`src/rtl/seq.sv`:
```
// Instruction sequencer: fetches one byte per instruction, then decodes it, then executes it or halts.
// Keeps the PC and the retired-instruction count, and drives the fetch request and phase strobes.
module seq #(
    parameter logic [7:0] RESET_PC = 8'h00,
    parameter logic [3:0] HALT_OP  = 4'hF
) (
    input  logic        clk,
    input  logic        rst,
    output logic        mem_req,
    output logic [7:0]  mem_addr,
    input  logic        mem_ack,
    input  logic [7:0]  mem_rdata,
    output logic [7:0]  instr,
    output logic [3:0]  opcode,
    output logic [3:0]  operand,
    output logic        fetch,
    output logic        exec,
    input  logic        exec_done,
    input  logic        branch,
    input  logic [7:0]  branch_tgt,
    input  logic        resume,
    output logic        halted,
    output logic [15:0] instret
);

    localparam logic [2:0] S_IDLE   = 3'd0;
    localparam logic [2:0] S_FETCH  = 3'd1;
    localparam logic [2:0] S_DECODE = 3'd2;
    localparam logic [2:0] S_EXEC   = 3'd3;
    localparam logic [2:0] S_HALT   = 3'd4;

    logic [2:0]  r_state;
    logic [7:0]  r_pc;
    logic [7:0]  r_instr;
    logic [15:0] r_instret;

    always_ff @(posedge clk) begin
        if (rst) begin
            r_state   <= S_IDLE;
            r_pc      <= RESET_PC;
            r_instr   <= '0;
            r_instret <= '0;
        end else begin
            case (r_state)
                S_IDLE: r_state <= S_FETCH;
                S_FETCH: begin
                    if (mem_ack) begin
                        r_instr <= mem_rdata;
                        r_pc    <= r_pc + 8'd1;
                        r_state <= S_DECODE;
                    end
                end
                S_DECODE: r_state <= (r_instr[7:4] == HALT_OP) ? S_HALT : S_EXEC;
                S_EXEC: begin
                    // Branch inputs only matter on the retiring cycle.
                    if (exec_done) begin
                        r_instret <= r_instret + 16'd1;
                        if (branch) r_pc <= branch_tgt;
                        r_state <= S_FETCH;
                    end
                end
                S_HALT: if (resume) r_state <= S_FETCH;
                default: r_state <= S_IDLE;
            endcase
        end
    end

    assign mem_req  = (r_state == S_FETCH);
    assign fetch    = (r_state == S_DECODE);
    assign exec     = (r_state == S_EXEC);
    assign halted   = (r_state == S_HALT);
    assign mem_addr = r_pc;
    assign instr    = r_instr;
    assign opcode   = r_instr[7:4];
    assign operand  = r_instr[3:0];
    assign instret  = r_instret;

endmodule
```
`config.mk`:
```
export PLATFORM = asap7
export DESIGN_NAME = seq
export DESIGN_NICKNAME = d
export VERILOG_FILES = /design/src/rtl/seq.sv
export SDC_FILE = /design/constraint.sdc
export NUM_CORES = 1
export LEC_CHECK = 0
export ABC_AREA = 1
export BUFFER_PORTS_ARGS = -buffer_cell BUFx2_ASAP7_75t_R
export CAP_MARGIN = 20
export CORE_ASPECT_RATIO = 0.6
export CORE_UTILIZATION = 49
export CORNER = BC
export DETAILED_ROUTE_END_ITERATION = 12
export GPL_TIMING_DRIVEN = 0
export PLACE_DENSITY = 0.78
export SYNTH_ARGS = -nofsm -noshare
export SYNTH_HDL_FRONTEND = slang
export SYNTH_SLANG_ARGS = --single-unit
```
`constraint.sdc`:
```
# times in ps, capacitances in fF
create_clock -name clk -period 213 [get_ports clk]
set_input_delay 21.3 -clock clk [delete_from_list [all_inputs] [get_ports clk]]
set_output_delay 21.3 -clock clk [all_outputs]
set_load 1 [all_outputs]
```
==> reports/qor.csv <==
stage,metric,value,unit
layout,Final Non-Filler Cells,411,
critical_path,CP top delay family,simple AND/OR/NAND/NOR gates,
yosys,Yosys warnings,1,
timing,measured slew at the worst slew-check pin,73.9,ps
timing,relative slew slack,76.9,%
die,core region area,65.7,sq um
yosys,Netlist Area Pre-Place,33.1,sq um
yosys,Post-Syn Instances,288,
die,placement row count,23,
placed_design,IO Port Bufs,63,
route,DR pass1 iterations,4,
yosys,post-synthesis sequential area ratio,30.8,%
yosys,Synthesized Nets,310,
yosys,synthesized area per cell,0.115,sq um
yosys,register bit total from synthesis,35,
route,wire length per cell,1.64,um
clock_tree,Skew-Pair Late Insertion Delay,39,ps
layout,area of the multi-input gates,19.5,sq um
clock_tree,clock buffer depth,2,
job,max_cap viols,0,
placed_design,dpl cells,397,
layout,register area,10.2,sq um
hold_path,hold path cells,3,
layout,Area Growth Syn to Fin,23.4,%
clock_tree,"Clk pin slew, worst setup/hold paths",26,ps
clock_tree,Sink Count,35,
timing,final setup margin,8.35,ps
clock_tree,H-Tree Depth,2,
layout,layout cell share with drive strength beyond 1,37.5,%
route,"antenna viol nets, final",0,
critical_path,crit path capture type,flip-flop,
route,1st-iter DRT viols,43,
placed_design,pre-CTS setup slack,-18.7,ps
die,Die Area,105,sq um
timing,final setup vio count,0,
critical_path,slowest CP cell,DFFHQNx2,
die,I/O pin total,66,
yosys,post-synthesis cell type count,26,
placed_design,post-DP HPWL,532,um
die,Starting Density,50.4,%
timing,minimum clock period,205,ps
critical_path,Worst Path Buf+Inv,1,
route,routed vias,2605,
clock_tree,Num CTS Buffers,5,
critical_path,CP required,243,ps
critical_path,CP cell instances,BUFx3 -> NAND3x1 -> NOR2x1 -> NOR2x1 -> NAND2x1 -> AO21x1 -> NOR2x1,
pwr,Worst VDD drop,11.9,mV
die,Die X-Extent,12.6,um
critical_path,Worst Setup Start Kind,flip-flop,
timing,period utilisation layout,96.1,%
global_route,number of global-route vias before repair,2427,
layout,highest-count cells in the layout ignoring fill and taps,"BUFx2 (82), NOR2x1 (45), INVx1 (42)",
global_route,GR Overflow Total,0,
critical_path,critical path peak fanout,10,
critical_path,Arrival @ worst endpoint,235,ps
global_route,GRT Overall Usage,8.05,%
timing,Worst Skew,3.62,ps
timing,Hold Fails Final Rpt,0,
pwr,Leak,24.9,nW
critical_path,most frequent CP cell,NOR2x1,
timing,fmax,4890,MHz
layout,fillcell total,370,
layout,ant diodes,0,
critical_path,cells on worst reg2reg path,7,
route,DRT M2 WL,297,um
hold_path,HP Class,in2reg,
timing,setup TNS,0,ps
timing,RSZ-0062 raised after global routing,false,
global_route,pin count of the biggest net entering global routing,12,
placed_design,DP Area,39.0,sq um
route,Post-Route WL,673,um
route,DRC,0,
critical_path,CP Depth,7,
timing,Hold WS,2.56,ps
layout,post-route cell area,40.8,sq um
outcome,outcome,finished clean,
global_route,first-pass GRT wire length,1090,um
die,height of the die,8.37,um
placed_design,RePlAce Congestion,0.520,
clock_tree,root buf cell,BUFx2,
route,Vias/cell,6.34,
layout,"commonest non-fill, non-tap cell in the layout",BUFx2,
critical_path,CP Class,reg2reg,
route,M4 wire len,86,um
clock_tree,TritonCTS clock tree,built,
layout,final net count,386,
timing,Max Transition Viols Final,0,
pwr,PwrDens,19600,mW/mm^2
critical_path,"slowest stage delay, CP",56,ps
route,M3 wire len,262,um
## stage by stage
step           power (W)  utilization, %
2_1_floorplan   0.000530               -
3_3_place_gp    0.000592            59.4
3_5_place_dp    0.000594            59.4
4_1_cts         0.000806            62.1
5_1_grt         0.000827            62.1
6_report        0.000802            62.1
## kinds of logic (layout without fill, tap and decap cells)
logic type      Yosys count  after routing  synth area share (%)
simple gates            123            123                  36.1
buf+inv                  64            141                  10.7
compound gates           63             63                  21.0
flops                    35             35                  30.8
xor+xnor                  3              3                  1.45
## repair_timing
action,in CTS,in global routing
setup buffers,5,1
hold endpoints to repair,2,0
gates resized for setup,4,1
pin swaps,1,0
endpoints found under the setup margin,8,3
hold buffers,1,0
## flip-flops by register name, summed over array words and instances (netlist names)
name      cells
instr         8
instret      16
mem_addr      8
r_state       3
## tightest hold or removal path, stage by stage
cell and delay [ps]:
BUFx2 10, OR4x2 14, AOI21x1 7
## worst paths after layout
| check | start | end | slack, ps |
|---|---|---|---|
| hold / removal | resume | r_state[2] | 3 |
| setup / recovery | r_state[2] | mem_addr[2] | 8 |
| hold reg to reg | instret[1] | instret[1] | 48 |
| setup reg to reg | r_state[2] | mem_addr[2] | 8 |
## final cells by class
class / count / area share [%]
Timing Repair Buffer: 70 / 12.9
Sequential cell: 35 / 25.0
Clock buffer: 8 / 2.53
Multi-Input combinational cell: 189 / 47.7
Buffer: 17 / 3.32
Inverter: 46 / 5.28
Tap cell: 46 / 3.28
## power breakdown
group          internal (W)  switching [W]  leakage [nW]
sequential         0.000286      0.0000139          5.78
clock              0.000116      0.0000907         0.848
combinational      0.000130       0.000166          18.3
total              0.000532       0.000270          24.9
## metal layers
layer | global-route usage, % | part of all wire (%)
M6 | 0 | 0
M4 | 4.60 | 13
M2 | 19.4 | 44
M5 | 2.63 | 4.2
M3 | 13.0 | 39
M7 | 0 | 0
## synthesized netlist by cell type
cell type | instances | area [sq um]
DFFHQNx1 | 35 | 10.2
AND3x1 | 13 | 1.14
AND3x2 | 1 | 0.102
AO21x2 | 1 | 0.102
OR4x1 | 9 | 0.919
OA211x2 | 9 | 1.05
XOR2x2 | 3 | 0.481
OR4x2 | 1 | 0.117
AO21x1 | 13 | 1.14
NOR3x1 | 3 | 0.481
BUFx2 | 13 | 0.948
AND2x2 | 4 | 0.350
INVx4 | 3 | 0.262
INVx1 | 43 | 1.88
NOR2x2 | 4 | 0.583
NAND2x2 | 3 | 0.437
NOR2x1 | 46 | 4.02
OA21x2 | 9 | 0.919
AND4x1 | 1 | 0.102
OR3x1 | 1 | 0.0875
BUFx3 | 5 | 0.437
AOI211x1 | 2 | 0.350
NAND3x1 | 5 | 0.802
OAI21x1 | 13 | 1.52
AOI21x1 | 16 | 1.87
NAND2x1 | 32 | 2.80
No activity file was read; power rests on OpenSTA's default activity.
